[src/rtl/rf_pkg.sv]
// -----------------------------------------------------------------------------
// rf_pkg : shared constants and types for the register-file write-back path
// Rev 1.0
// -----------------------------------------------------------------------------
`default_nettype none

package rf_pkg;

  localparam int XLEN = 64;
  localparam int NREG = 32;

  typedef logic [4:0] reg_idx_t;

  typedef struct packed {
    logic            valid;
    reg_idx_t        rd;
    logic [XLEN-1:0] data;
  } wb_req_t;

endpackage

`default_nettype wire

[src/rtl/rf_scoreboard.sv]
// -----------------------------------------------------------------------------
// rf_scoreboard : pending multi-cycle result tracker with two query ports
// Rev 1.0
// -----------------------------------------------------------------------------
`default_nettype none

module rf_scoreboard
  import rf_pkg::*;
(
  input  logic       clk,
  input  logic       reset,
  input  logic       set_en,
  input  logic [4:0] set_idx,
  input  logic       clr_en,
  input  logic [4:0] clr_idx,
  input  logic [4:0] rs1,
  input  logic [4:0] rs2,
  output logic       rs1_busy,
  output logic       rs2_busy
);

  logic [NREG-1:0] busy;
  logic [NREG-1:0] set_mask;
  logic [NREG-1:0] clr_mask;
  logic [NREG-1:0] busy_next;

  // Set is applied after clear so a same-cycle issue to the retiring register keeps it busy.
  always_comb begin
    set_mask = '0;
    clr_mask = '0;
    if (set_en) set_mask[set_idx] = 1'b1;
    if (clr_en) clr_mask[clr_idx] = 1'b1;
    busy_next    = (busy & ~clr_mask) | set_mask;
    busy_next[0] = 1'b0;
  end

  always_ff @(posedge clk) begin
    if (reset) begin
      busy <= '0;
    end else begin
      busy <= busy_next;
    end
  end

  assign rs1_busy = busy[rs1];
  assign rs2_busy = busy[rs2];

endmodule

`default_nettype wire

[src/rtl/rf_wb_arbiter.sv]
// -----------------------------------------------------------------------------
// rf_wb_arbiter : merges pipeline and multi-cycle write-backs onto one RF port
// Rev 1.0
// -----------------------------------------------------------------------------
`default_nettype none

module rf_wb_arbiter
  import rf_pkg::*;
#(
  parameter int XLEN     = rf_pkg::XLEN,
  parameter int MAX_WAIT = 4
) (
  input  logic            clk,
  input  logic            reset,

  input  logic            alu_valid,
  input  logic [4:0]      alu_rd,
  input  logic [XLEN-1:0] alu_data,
  output logic            alu_stall,

  input  logic            mc_valid,
  output logic            mc_ready,
  input  logic [4:0]      mc_rd,
  input  logic [XLEN-1:0] mc_data,

  input  logic            mc_issue,
  input  logic [4:0]      mc_issue_rd,

  input  logic [4:0]      rs1,
  input  logic [4:0]      rs2,
  output logic            rs1_busy,
  output logic            rs2_busy,

  output logic            rf_we,
  output logic [4:0]      rf_waddr,
  output logic [XLEN-1:0] rf_wdata
);

  localparam logic [3:0] WAIT_LIMIT = 4'(MAX_WAIT);

  wb_req_t    alu_req;
  wb_req_t    mc_req;
  wb_req_t    win_req;
  wb_req_t    commit_q;
  logic [3:0] wait_cnt;
  logic       starve;
  logic       alu_accept;
  logic       mc_accept;

  assign alu_req = '{valid: alu_valid, rd: alu_rd, data: alu_data};
  assign mc_req  = '{valid: mc_valid,  rd: mc_rd,  data: mc_data};

  // Pipeline owns the port unless the multi-cycle unit has been refused MAX_WAIT times.
  assign starve     = (wait_cnt == WAIT_LIMIT);
  assign mc_ready   = !alu_valid || starve;
  assign alu_stall  = alu_valid && mc_valid && starve;
  assign alu_accept = alu_valid && !alu_stall;
  assign mc_accept  = mc_valid && mc_ready;

  always_comb begin
    win_req = alu_req;
    if (mc_accept) win_req = mc_req;
  end

  always_ff @(posedge clk) begin
    if (reset) begin
      wait_cnt <= '0;
    end else if (mc_accept || !mc_valid) begin
      wait_cnt <= '0;
    end else if (!starve) begin
      wait_cnt <= wait_cnt + 4'd1;
    end
  end

  // x0 writes still complete the handshake; only the write enable is suppressed.
  always_ff @(posedge clk) begin
    if (reset) begin
      commit_q <= '0;
    end else if (alu_accept || mc_accept) begin
      commit_q.valid <= win_req.valid && (win_req.rd != 5'd0);
      commit_q.rd    <= win_req.rd;
      commit_q.data  <= win_req.data;
    end else begin
      commit_q.valid <= 1'b0;
    end
  end

  assign rf_we    = commit_q.valid;
  assign rf_waddr = commit_q.rd;
  assign rf_wdata = commit_q.data;

  rf_scoreboard u_scoreboard (
    .clk      (clk),
    .reset    (reset),
    .set_en   (mc_issue),
    .set_idx  (mc_issue_rd),
    .clr_en   (mc_accept),
    .clr_idx  (mc_rd),
    .rs1      (rs1),
    .rs2      (rs2),
    .rs1_busy (rs1_busy),
    .rs2_busy (rs2_busy)
  );

endmodule

`default_nettype wire

[config.mk]
export PLATFORM = ihp-sg13g2
export DESIGN_NAME = rf_wb_arbiter
export DESIGN_NICKNAME = d
export VERILOG_FILES = /design/src/rtl/rf_pkg.sv /design/src/rtl/rf_scoreboard.sv /design/src/rtl/rf_wb_arbiter.sv
export SDC_FILE = /design/constraint.sdc
export NUM_CORES = 1
export LEC_CHECK = 0
export ABC_AREA = 1
export BUFFER_PORTS_ARGS = -buffer_cell sg13g2_buf_4
export CORE_UTILIZATION = 30
export CTS_BUF_LIST = sg13g2_buf_4
export CTS_CLUSTER_SIZE = 7
export DETAILED_ROUTE_END_ITERATION = 12
export SETUP_SLACK_MARGIN = 0.15
export SLEW_MARGIN = 20
export SYNTH_ARGS = -nofsm -noshare
export SYNTH_HDL_FRONTEND = slang
export SYNTH_SLANG_ARGS = --single-unit
[constraint.sdc]
create_clock -name clk -period 1.3 [get_ports clk]
set_clock_uncertainty 0.15 [all_clocks]
set_input_delay 0.065 -clock clk [delete_from_list [all_inputs] [get_ports clk]]
set_output_delay 0.065 -clock clk [all_outputs]
set_load 0.05 [all_outputs]
-- Word-level counts from Yosys, hierarchy flattened
Cells that the tools add are included.
- muxes and demuxes: 11
- $add $sub $neg: 1
- shift operators: 0
- $lt $le $gt $ge: 6
- multipliers: 0
- eq/ne operators: 1
- bitwise logic cells: 4
- reduce and logical (&&, ||, !) cells: 16
- div/mod/pow operators: 0
- operators by type and width (operator ; number):
    $mux 70 ; 1
    $mux 32 ; 2
    $and 32x32->32 ; 1
    $not 32->32 ; 1
    $or 32x32->32 ; 1
    $lt 5x6->1 const B ; 4
    $bmux 1 s5 ; 2
    $demux 1 s5 ; 2
    $ge 5x1->1 const B ; 2
    $logic_and 1x1->1 ; 7
    $reduce_bool 5->1 ; 1
    $add 4x1->4 const B ; 1
    $eq 4x3->1 const B ; 1
    $mux 1 ; 4
    $reduce_or 2->1 ; 2
    $logic_not 1->1 ; 3
    $logic_or 1x1->1 ; 3
    $not 1->1 ; 1
- RAM bits: 0
- latch bits: 0
- logic and storage cells: 45
- memory bits (read-only): 0
- memories kept: 0
- output and inout port bits: 74
- register bits after elaboration: 106

-- Logic depth before layout (Yosys ltp)
Gate-level depths: netlist of run 1.
- depth in word-level cells: 8
- gate-level depth with buffers: 11
- depth with buffers taken out: 10

-- Cells and area by module
A second synthesis of run 1 with hierarchy kept.
- cell total of the unflattened synthesis: 751
- area total of the unflattened synthesis: 10897.1 sq um
- modules (own cells, without submodules) (module ; sequential area each (sq um) ; area each (sq um) ; instances ; cells an instance):
    rf_wb_arbiter ; 3625.2 ; 6660.7 ; 1 ; 420
    rf_scoreboard ; 1518.7 ; 4236.4 ; 1 ; 331

-- Worst setup path after synthesis of run 1
Ideal clock, no wire load.
- path kind: register to register
- start: register wait_cnt[2]
- end: register commit_q (netlist bit rf_wdata[3])
- setup slack: 64 ps
- setup time: 126 ps
- period minus slack after synthesis: 1236 ps
- cell stages (with the launch flop): 10
- data required time: 1024 ps
- arrival time: 959 ps
- cell sequence: dfrbpq_1 > inv_2 > nor2_2 > nand2_2 > nand2_2 > nand2_2 > buf_4 > buf_2 > o21ai_1 > o21ai_1
- elaborated cells between the ends (all ways): 8
- those cells by class: eq/ne: 1; mux: 1; reduce/logical: 6
- RTL lines (element ; RTL line ; source):
    start, declared ; rf_wb_arbiter.sv:45 ; logic [3:0] wait_cnt;
    start signal, assigned ; rf_wb_arbiter.sv:71 ; wait_cnt <= wait_cnt + 4'd1;
    $eq 4x3->1 (*) ; rf_wb_arbiter.sv:54 ; assign starve = (wait_cnt == WAIT_LIMIT);
    $logic_or 1x1->1 (*) ; rf_wb_arbiter.sv:55 ; assign mc_ready = !alu_valid || starve;
    net mc_ready ; rf_wb_arbiter.sv:22 ; output logic mc_ready,
    $logic_and 1x1->1 (*) ; rf_wb_arbiter.sv:58 ; assign mc_accept = mc_valid && mc_ready;
    $mux 70 or $logic_or 1x1->1 (tied branches) ; rf_wb_arbiter.sv:62, rf_wb_arbiter.sv:79 ;
    end, declared ; rf_wb_arbiter.sv:44 ; wb_req_t commit_q;
The timed path passes the listed nets; every way through them passes the cells marked *.
A chain may end at the register's enable or synchronous reset.

-- Worst setup path after layout of run 1
- start: register wait_cnt[2]
- end: register commit_q (netlist bit rf_wdata[2])
- longest elaborated chain between the ends: 5
- elaborated cells between the ends (all ways): 8
- those cells by class: eq/ne: 1; mux: 1; reduce/logical: 6
- ends and longest elaborated chain (element ; RTL line ; source):
    $eq 4x3->1 (*) ; rf_wb_arbiter.sv:54 ;
    $logic_and 1x1->1 ; rf_wb_arbiter.sv:56 ; assign alu_stall = alu_valid && mc_valid && starve;
    $logic_not 1->1 ; rf_wb_arbiter.sv:57 ; assign alu_accept = alu_valid && !alu_stall;
    $logic_and 1x1->1 ; rf_wb_arbiter.sv:57 ;
    $logic_or 1x1->1 ; rf_wb_arbiter.sv:79 ; end else if (alu_accept || mc_accept) begin
Every way passes the cells marked *; elsewhere a longest branch is shown, timed or not.

==> results_dict.tcl, run 1 <==
set metrics [dict create \
    multi_input_area_sq_um 5170 \
    whs_ps 39.3 \
    synthDistinctLibCells 21 \
    cts_buffer_depth 2 \
    violations "max-fanout violations, negative setup slack" \
    fin_nets 1500 \
    power.density_nw_per_um2 401 \
    root_buffer "buf_4" \
    placedCellCount 1140 \
    grt-ovfl-total 0 \
    cts_max_level 4 \
    setup_viol 18 \
    register_area_sq_um 5180 \
    ys.flop_type "dfrbpq_1" \
    clock.fmax_mhz 744 \
    p_leak_uw 1.15 \
    syn-instance-count 773 \
    final_max_slew_viol_count 0 \
    clk_latency_ps 300 \
    num_io_pins 232 \
    post_dp_cell_area_sq_um 14900 \
    core_area_sq_um 34600 \
    cts_buffers 17 \
    grt_max_degree 17 \
    vdd_drop_max_v 0.00608 \
    layout-drive-gt1-share_pct 31.7 \
    dr.pass1.iters 4 \
    initial_core_util_pct 30.4 \
    drt_iter0_markers 430 \
    cts_tree "built" \
    drt-metal2-wl_mm 19.0 \
    drc_errors 0 \
    antenna_cells 0 \
    final.fill_count 1877 \
    layout.cells.non_filler 1347 \
    synth_warnings 1 \
    hold_path_class "primary input to flip-flop" \
    die-area_sq_um 49400 \
    gp_congestion 0.623 \
    rsz0062_at_grt "true" \
    fin_crit_sh_pct 103 \
    worst_pin_slew_ps 482 \
    ys_seq_area_share_pct 48.9 \
    vias 7269 \
    drv_fanout 1 \
    antenna_found_initial 0 \
    port_buffers 231 \
    dp_hpwl_mm 25.2 \
    startpoint_type "flip-flop" \
    cts.sinks 105 \
    critPathKind "flip-flop to flip-flop" \
    first_global_vias 7372 \
    finalPower_uw 7580 \
    yosysTopAreaCellShare_pct 48.9 \
    drv_cap 0 \
    synth_most_common_cell "nand2_1" \
    die_h_um 222 \
    synth_common_cells "nand2_1 (240), o21ai_1 (138), dfrbpq_1 (105)" \
    grt_usage_pct 9.60 \
    setup_tns_ps -242 \
    hold_viol 0 \
    wl_metal4_mm 2.38 \
    syn-cell-area_sq_um 10500 \
    design_area_sq_um 18900 \
    die_w_um 222 \
    netlist_top_cells_area "dfrbpq_1 (49%), nand2_1 (17%), o21ai_1 (12%)" \
    ant_nets 0 \
    path_clk_slew_ps 50 \
    grt_pass1_wl_mm 53.0 \
    via_per_inst 5.40 \
    area_growth_pct 80.0 \
    status "finished, violations left" \
    wl_metal3_mm 14.3 \
    num_rows 49 \
    end_kind "flip-flop" \
    crit_fanout 8 \
    synth_seq_cells 105 \
    taps 0 \
    synth_top_cell_by_area "dfrbpq_1" \
    drt_wl_total_mm 35.8 \
    period_minus_slack_ps 1340 \
    fin_ws_ps -44.6 \
    max-slew-margin-rel_pct 80.8 \
    wl_per_cell_um 26.5 \
    critPathArrivalTime_ps 1360 \
    synth.avg_cell_area_sq_um 13.6 \
    worstPathRequired_ps 1320 \
]
==> logic make-up after synthesis <==
logic type / Yosys count / share of synthesized area (%)
AOI/OAI and AO/OA: 180 / 15.7
buffers and inverters: 84 / 5.54
DFF: 105 / 48.9
other: 1 / 0.0691
and+or+nand+nor: 403 / 29.8
==> cell type report <==
cell class,instances,area share (%)
timing repair buffer,489,38.5
clock buffer,17,1.30
tie,105,4.03
inverter,41,1.25
multi-input combinational,583,27.3
sequential,105,27.4
clock inverter,7,0.201
==> per-stage QoR <==
| stage | worst slack [ps] | utilization [%] |
|---|---|---|
| after detailed placement | -21.1 | 43.1 |
| after CTS | -9.92 | 53.7 |
| final | -44.6 | 54.7 |
| after floorplan | 64.2 | - |
| after global routing | -134 | 54.7 |
| after global placement | 4.69 | 43.1 |
==> layout by cell type (no fill, tap or decap) <==
cell             n
buf_1           63
inv_2            4
nor3_1          22
buf_8           21
nand3b_1         1
tiehi          105
buf_4          247
a21oi_1         17
inv_1           43
dlygate4sd3_1  145
nor2_1          61
o21ai_1        138
nand2_1        174
buf_2           20
nor2b_1          1
nand3_1         44
buf_16          10
nor2b_2          1
inv_4            1
nand2_2         69
a21oi_2         23
nor2_2          10
a21o_1           2
dfrbpq_2        18
dfrbpq_1        87
nand2b_1        17
nor3_2           3
==> metal layers <==
metal / up-vias / GRT usage (%) / share of wire [%]
Metal5: - / 0 / 0.073
Metal4: 6 / 1.35 / 6.7
Metal3: 256 / 13.8 / 40
Metal2: 3354 / 24.5 / 53
Metal1: 3653 / - / -
==> sequential cells by signal, indices dropped and copies added (netlist names) <==
signal	count
rf_we	1
wait_cnt	4
rf_wdata	64
rf_waddr	5
u_scoreboard.busy	31
==> where the power goes <==
part           switching [uW]  internal [uW]  total (uW)
Clock                     722            495        1220
Combinational             861            877        1740
Sequential               69.3           4560        4630
Total                    1650           5930        7580
==> repair_timing <==
action | 4_1_cts | 5_1_grt
setup buffers | 27 | 11
gates resized for setup | 135 | 53
pin swaps | 31 | 26
hold endpoints to repair | 105 | 0
endpoints found under the setup margin | 102 | 107
hold buffers | 145 | 0
==> worst paths after layout <==
path              cells after the start  slack [ps]                   endpoint                      from
setup / recovery                     10         -40   rf_wdata[2]$_SDFFE_PP0P_  wait_cnt[2]$_SDFFE_PP0N_
hold / removal                        7          40  rf_wdata[10]$_SDFFE_PP0P_                  mc_valid
setup reg to reg                     10         -40   rf_wdata[2]$_SDFFE_PP0P_  wait_cnt[2]$_SDFFE_PP0N_
hold reg to reg                       1         130   wait_cnt[0]$_SDFFE_PP0N_  wait_cnt[0]$_SDFFE_PP0N_
==> critical path, stage by stage, from the launching register on <==
cell and delay [ps]:
dfrbpq_2 210, inv_4 30, nor2_2 70, nand2_2 90
nand2_2 60, nand2_2 140, buf_8 140, buf_16 90
nand2b_1 50, o21ai_1 70, o21ai_1 110
Power figures use the tool's default switching activity.
==> inputs of run 2 (changes only) <==
- CORE_UTILIZATION: 30 -> 52
- PLACE_DENSITY: unset -> 0.83
==> run 2 against run 1 <==
Net effect: the run now fails in global routing; synthesized cell count unchanged; area after synthesis unchanged.
==> results_dict.tcl, run 2 <==
set metrics [dict create \
    post-place-ws_ps -21.9 \
    netlist_top_cells_area "dfrbpq_1 (49%), nand2_1 (17%), o21ai_1 (12%)" \
    synth_common_cells "nand2_1 (240), o21ai_1 (138), dfrbpq_1 (105)" \
    post_dp_cell_area_sq_um 15100 \
    num_io_pins 232 \
    synth_top_cell_by_area "dfrbpq_1" \
    crit_endpoint "rf_wdata[6]$_SDFFE_PP0P_/D" \
    syn-instance-count 773 \
    synth.avg_cell_area_sq_um 13.6 \
    ys.flop_type "dfrbpq_1" \
    worst-ep-kind "register input" \
    stop_stage "global routing" \
    first-error "[ERROR DPL-0038] Utilization greater than 100%, impossible to legalize" \
    cts_buffers 17 \
    grt_max_degree 17 \
    cts_buffer_depth 2 \
    die_w_um 177 \
    initial_core_util_pct 53.1 \
    synth_most_common_cell "nand2_1" \
    port_buffers 231 \
    num_rows 37 \
    gp_congestion 0.620 \
    yosysTopAreaCellShare_pct 48.9 \
    cts.sinks 105 \
    root_buffer "buf_4" \
    dp_hpwl_mm 24.1 \
    synth_warnings 1 \
    ys_seq_area_share_pct 48.9 \
    syn-cell-area_sq_um 10500 \
    die_h_um 177 \
    cts_max_level 4 \
    status "stopped before the end" \
    synth_seq_cells 105 \
    synthDistinctLibCells 21 \
]
[run 2: cell counts after synthesis]
Identical to the previous run, type by type.
[run 2: kinds of logic after synthesis]
family	synth area share, %
simple gates	29.8
compound gates	15.7
other cells	0.0691
buf+inv	5.54
flops	48.9
[run 2: repair_timing]
| item | CTS |
|---|---|
| endpoints found under the hold margin | 105 |
| pin swaps | 22 |
| gates resized for setup | 99 |
| hold buffers | 149 |
| setup endpoints to repair | 103 |
| setup buffers | 20 |
[run 2: through the flow]
stage	hold slack (ps)	instances	TNS (ps)
after floorplan	62.4	877	0
after global placement	77.7	1140	0
after detailed placement	83.4	1140	-117
after CTS	-122	1333	0
==> inputs of run 3 (changes only) <==
- CORE_UTILIZATION: 52 -> 40
- CTS_BUF_LIST: sg13g2_buf_4 -> unset
- CTS_CLUSTER_SIZE: 7 -> unset
- PLACE_DENSITY: 0.83 -> unset
- PLACE_DENSITY_LB_ADDON: unset -> 0.15
- SETUP_SLACK_MARGIN: 0.15 -> unset
==> run 3 against run 2 <==
Net effect: the flow now finishes, with violations (max-fanout violations, negative setup slack).
==> results_dict.tcl, run 3 (synthesized netlist as in run 1, its figures left out) <==
set metrics [dict create \
    vdd_drop_max_v 0.0222 \
    internal-power_uw 7300 \
    drt_wl_total_mm 34.7 \
    pwr-share-clk_pct 30.7 \
    grt_max_degree 17 \
    die-area_sq_um 38800 \
    drt_iter0_markers 469 \
    port_buffers 231 \
    hold_path_class "primary input to flip-flop" \
    root_buffer "buf_8" \
    largest_reg_flops 64 \
    drv_fanout 1 \
    power.density_nw_per_um2 483 \
    path_clk_slew_ps 30 \
    max-slew-margin-rel_pct 83.6 \
    dp_hpwl_mm 23.9 \
    fin_ws_ps -8.46 \
    final_max_slew_viol_count 0 \
    rsz0062_at_grt "true" \
    sequentialPowerShare_pct 50.7 \
    die_w_um 197 \
    end_kind "flip-flop" \
    num_io_pins 232 \
    die_h_um 197 \
    area_growth_pct 80.5 \
    dr.pass1.iters 5 \
    first_global_vias 7093 \
    worst_pin_slew_ps 411 \
    power_frac_comb_pct 18.5 \
    power.switching_uw 1870 \
    period_minus_slack_ps 1310 \
    grt_usage_pct 11.7 \
    gp_congestion 0.604 \
    num_rows 42 \
    clk_latency_ps 300 \
    cts_buffers 17 \
    setup_tns_ps -8.46 \
    design_area_sq_um 19000 \
    reg2reg_depth 10 \
    cts_buffer_depth 2 \
    final_core_util_pct 73.9 \
    crit_buf_inv 4 \
    drc_errors 0 \
    crit_fanout 8 \
    final_common_cell "buf_4" \
    setup_viol 1 \
    antenna_found_initial 0 \
    crit_family "buffers and inverters" \
    core_area_sq_um 25700 \
    antenna_cells 0 \
    grt_pass1_wl_mm 51.3 \
    final_cell_mix "buf_4 (234), nand2_1 (222), dlygate4sd3_1 (146)" \
    fin_nets 1489 \
    hold_viol 0 \
    cp_slowest_stage_delay_ps 190 \
    critPathKind "flip-flop to flip-flop" \
    p_sw_share_pct 20.3 \
    worstSetupPathDepth 10 \
    ant_nets 0 \
    drv_cap 0 \
    wl_per_cell_um 26.0 \
    cts_max_level 4 \
    path_common_cell "nand2_2" \
    final.fill_count 1104 \
    post_dp_cell_area_sq_um 15000 \
    critPathArrivalTime_ps 1330 \
    via_per_inst 5.37 \
    crit_slowest_cell "dfrbpq_1" \
    cts_tree "built" \
    layout-drive-gt1-share_pct 26.2 \
    holdPathStages 5 \
    grt-ovfl-total 0 \
    p_leak_uw 0.618 \
    worstPathRequired_ps 1320 \
    clock.fmax_mhz 764 \
    startpoint_type "flip-flop" \
    initial_core_util_pct 40.9 \
    vias 7168 \
    violations "max-fanout violations, negative setup slack" \
    path_cells "inv_2 -> nor2_2 -> nand2_2 -> nand2_2 -> nand2_2 -> buf_8 -> buf_16 -> buf_16 -> o21ai_1 -> o21ai_1" \
    taps 0 \
    cts.sinks 105 \
    fin_crit_sh_pct 101 \
    status "finished, violations left" \
]
## run 3: final timing paths
path,startpoint,to,slack [ps]
min reg2reg,wait_cnt[0]$_SDFFE_PP0N_,wait_cnt[0]$_SDFFE_PP0N_,130
max reg2reg,wait_cnt[2]$_SDFFE_PP0N_,rf_wdata[37]$_SDFFE_PP0P_,-8
min,mc_issue_rd[1],u_scoreboard.busy[4]$_SDFF_PP0_,20
max,wait_cnt[2]$_SDFFE_PP0N_,rf_wdata[37]$_SDFFE_PP0P_,-8
## run 3: cell type report
cell class | count | area (sq um) | area share [%]
timing repair buffer | 478 | 7140 | 37.6
sequential | 105 | 5180 | 27.3
multi-input combinational | 583 | 4860 | 25.6
tie | 105 | 762 | 4.02
clock buffer | 17 | 749 | 3.95
inverter | 41 | 238 | 1.25
clock inverter | 7 | 38.1 | 0.201
## run 3: power by group through the flow
| stage | Clock, uW | Combinational [uW] | Sequential [uW] |
|---|---|---|---|
| 2_1_floorplan | 0 | 371 | 4930 |
| 3_3_place_gp | 0 | 1280 | 4680 |
| 3_5_place_dp | 0 | 1280 | 4680 |
| 4_1_cts | 2860 | 1580 | 4650 |
| 5_1_grt | 2980 | 1800 | 4660 |
| 6_report | 2820 | 1700 | 4650 |
## run 3: stage by stage
step                      hold WS (ps)  total power, uW  setup slack, ps  cells
after floorplan                   62.4             5300             64.2    877
after global placement            73.5             5960             78.8   1139
after global routing              21.7             9450            -80.0   1336
after detailed placement          75.5             5970             32.2   1140
final                             18.8             9170            -8.46   1336
after CTS                         3.76             9080            0.573   1310
## run 3: tightest hold or removal path, stage by stage
cell and delay (ps):
buf_4 70, nor3_1 40, buf_1 140, nand2_1 60, a21oi_1 50
## run 3: what timing repair did
action | CTS | global route
gates resized for setup | 10 | 80
hold endpoints to repair | 105 | 0
cloned | 0 | 0
pin swaps | 5 | 33
setup buffers | 0 | 26
endpoints found under the setup margin | 2 | 78
hold buffers | 146 | 0
## run 3: routing by layer
| metal | wire length [um] | share of wire [%] | vias up | track usage [%] |
|---|---|---|---|---|
| Metal1 | - | - | 3634 | - |
| Metal2 | 18000 | 52 | 3246 | 30.2 |
| Metal3 | 14200 | 41 | 288 | 16.8 |
| Metal4 | 2470 | 7.1 | 0 | 1.38 |
| Metal5 | 0 | 0 | - | 0 |
==> inputs of run 4 (changes only) <==
- ABC_AREA: 1 -> 0
==> run 4 against run 3 <==
Net effect: the flow still finishes with violations (max-fanout violations, negative setup slack); largest power group unchanged; critical path type is now flip-flop to primary output; routed wire length shrank 9.1%; largest cell class unchanged; highest routed layer is now Metal5; critical endpoint is now rs1_busy; critical path depth shrank 4; die area grew 3.1%; cell area shrank 1.1%.
==> results_dict.tcl, run 4 <==
set metrics [dict create \
    fin_nets 1280 \
    die-area_sq_um 40000 \
    setup_viol 87 \
    p_sw_share_pct 19.1 \
    hold_path_class "primary input to flip-flop" \
    final_common_cell "buf_4" \
    root_buffer "buf_8" \
    drv_fanout 1 \
    synth_common_cells "dfrbpq_1 (105), mux2_1 (79), and2_1 (70)" \
    grt_max_degree 17 \
    die_h_um 200 \
    drc_errors 0 \
    power_frac_comb_pct 18.5 \
    vdd_drop_max_v 0.00530 \
    power.density_nw_per_um2 487 \
    syn-cell-area_sq_um 10900 \
    pwr-share-clk_pct 30.8 \
    dr.pass1.iters 4 \
    max-slew-margin-rel_pct 83.7 \
    grt_pass1_wl_mm 47.2 \
    port_buffers 231 \
    cts_tree "built" \
    design_area_sq_um 18800 \
    num_io_pins 232 \
    violations "max-fanout violations, negative setup slack" \
    final_cell_mix "buf_4 (234), dlygate4sd3_1 (151), tiehi (105)" \
    cp_slowest_stage_delay_ps 190 \
    post_dp_cell_area_sq_um 15000 \
    status "finished, violations left" \
    p_leak_uw 0.711 \
    synth_most_common_cell "dfrbpq_1" \
    antenna_found_initial 0 \
    cp-startpoint "u_scoreboard.busy[3]$_SDFF_PP0_" \
    largest_reg_flops 64 \
    netlist_top_cells_area "dfrbpq_1 (47%), mux2_1 (13%), a21o_1 (8.0%)" \
    ant_nets 0 \
    end_kind "primary output" \
    synth_seq_cells 105 \
    final_max_slew_viol_count 0 \
    cts.sinks 105 \
    dp_hpwl_mm 22.3 \
    cts_buffer_depth 2 \
    synth_top_cell_by_area "dfrbpq_1" \
    drt_wl_total_mm 31.6 \
    num_rows 43 \
    ys.flop_type "dfrbpq_1" \
    internal-power_uw 7390 \
    sequentialPowerShare_pct 50.7 \
    hp-start "alu_valid" \
    vias 6144 \
    yosysTopAreaCellShare_pct 47.2 \
    power.switching_uw 1750 \
    synth_warnings 1 \
    synth.avg_cell_area_sq_um 18.9 \
    rsz0062_at_grt "true" \
    taps 0 \
    initial_core_util_pct 40.7 \
    synthDistinctLibCells 29 \
    period_minus_slack_ps 1410 \
    fin_ws_ps -108 \
    hold_viol 0 \
    whs_ps 40.6 \
    first_global_vias 6519 \
    die_w_um 200 \
    worst_pin_slew_ps 408 \
    syn-instance-count 577 \
    crit_fanout 3 \
    ys_seq_area_share_pct 47.2 \
    antenna_cells 0 \
    path_cells "mux2_1 -> a221oi_1 -> nor3_1 -> o21ai_1 -> nand4_1 -> buf_4" \
    layout-drive-gt1-share_pct 26.3 \
    cts_max_level 4 \
    final_core_util_pct 70.1 \
    startpoint_type "flip-flop" \
    clock.fmax_mhz 710 \
    cts_buffers 17 \
    drv_cap 0 \
    finalPower_uw 9150 \
    critPathArrivalTime_ps 1190 \
    final.fill_count 1135 \
    r2r_start "wait_cnt[3]$_SDFFE_PP0N_" \
    clk_latency_ps 300 \
    fin_crit_sh_pct 108 \
    core_area_sq_um 26800 \
    via_per_inst 5.45 \
    critPathKind "flip-flop to primary output" \
    area_growth_pct 72.1 \
    drt_iter0_markers 377 \
    worstPathRequired_ps 1090 \
    grt-ovfl-total 0 \
    gp_congestion 0.606 \
    grt_usage_pct 10.5 \
    path_clk_slew_ps 30 \
    wl_per_cell_um 28.0 \
    crit_slowest_cell "dfrbpq_2" \
]
run 4: cell count changes in the layout (fill, tap and decap cells not counted), sizes merged, moves of 10 or more:
cell	before	now
o21ai	138	42
nand2	243	24
mux2	0	79
buf	349	336
nor2	71	12
nor2b	2	12
nand3	44	18
nor3	25	11
inv	48	14
nand4	0	12
a21o	2	69
and2	0	70
run 4: cell families after synthesis:
logic type / count (synthesis) / synth area share, %
AOI/OAI and AO/OA: 147 / 14.7
xor gates and xnor gates: 3 / 0.399
buffers and inverters: 55 / 6.99
DFF: 105 / 47.2
muxes: 87 / 15.9
other: 1 / 0.0666
and+or+nand+nor: 179 / 14.7
run 4: area by class of cell:
class / count / area, sq um / area share [%]
clock buffers: 17 / 749 / 3.99
tie cells: 105 / 762 / 4.06
clock inverters: 7 / 38.1 / 0.203
inverters: 7 / 38.1 / 0.203
repair buffers: 470 / 7010 / 37.4
flip-flops and latches: 105 / 5170 / 27.5
multi-input cells: 416 / 5000 / 26.7
run 4: path summary, 6_finish.rpt:
check / to / slack (ps) / cells after the start
worst max register to register: rf_wdata[8]$_SDFFE_PP0P_ / -100 / 8
worst max-delay path: rs1_busy / -110 / 6
worst min register to register: u_scoreboard.busy[8]$_SDFF_PP0_ / 170 / 2
worst min-delay path: rf_wdata[48]$_SDFFE_PP0P_ / 40 / 5
run 4: power groups by stage:
stage | sequential, uW | combinational, uW | clock (uW)
2_1_floorplan | 4900 | 504 | 0
3_3_place_gp | 4660 | 1290 | 0
3_5_place_dp | 4670 | 1310 | 0
4_1_cts | 4640 | 1620 | 2880
5_1_grt | 4650 | 1780 | 2990
6_report | 4640 | 1700 | 2810
run 4: worst max-delay path, delay by kind of cell (launching register included):
family / cells / cell delay (ps)
AO/OA/AOI/OAI: 2 / 240
multiplexers: 1 / 130
buffers and inverters: 1 / 140
flip-flops: 1 / 190
AND/OR/NAND/NOR: 2 / 200
run 4: per-stage QoR:
stage                     worst slack, ps  setup TNS [ps]  std cells
after CTS                            -128            -522       1114
after global routing                 -219          -13560       1127
final                                -108           -3090       1127
after global placement              -8.92           -60.1        935
after detailed placement            -81.0           -1290        935
after floorplan                     -11.7            -189        681
run 4: repair_timing:
| action | 4_1_cts | 5_1_grt |
|---|---|---|
| pin swaps | 28 | 50 |
| hold buffers | 151 | 0 |
| setup buffers | 4 | 13 |
| resized for setup | 26 | 21 |
| hold endpoints to repair | 101 | 0 |
| endpoints found under the setup margin | 53 | 100 |
run 4: per-layer routing:
layer / up-vias / share of wire [%] / wire length [um] / global-route usage [%]
Metal1: 3124 / - / - / -
Metal5: - / 0.14 / 44 / 0
Metal2: 2826 / 57 / 18000 / 28.0
Metal3: 187 / 40 / 12500 / 15.0
Metal4: 7 / 3.4 / 1070 / 0.144
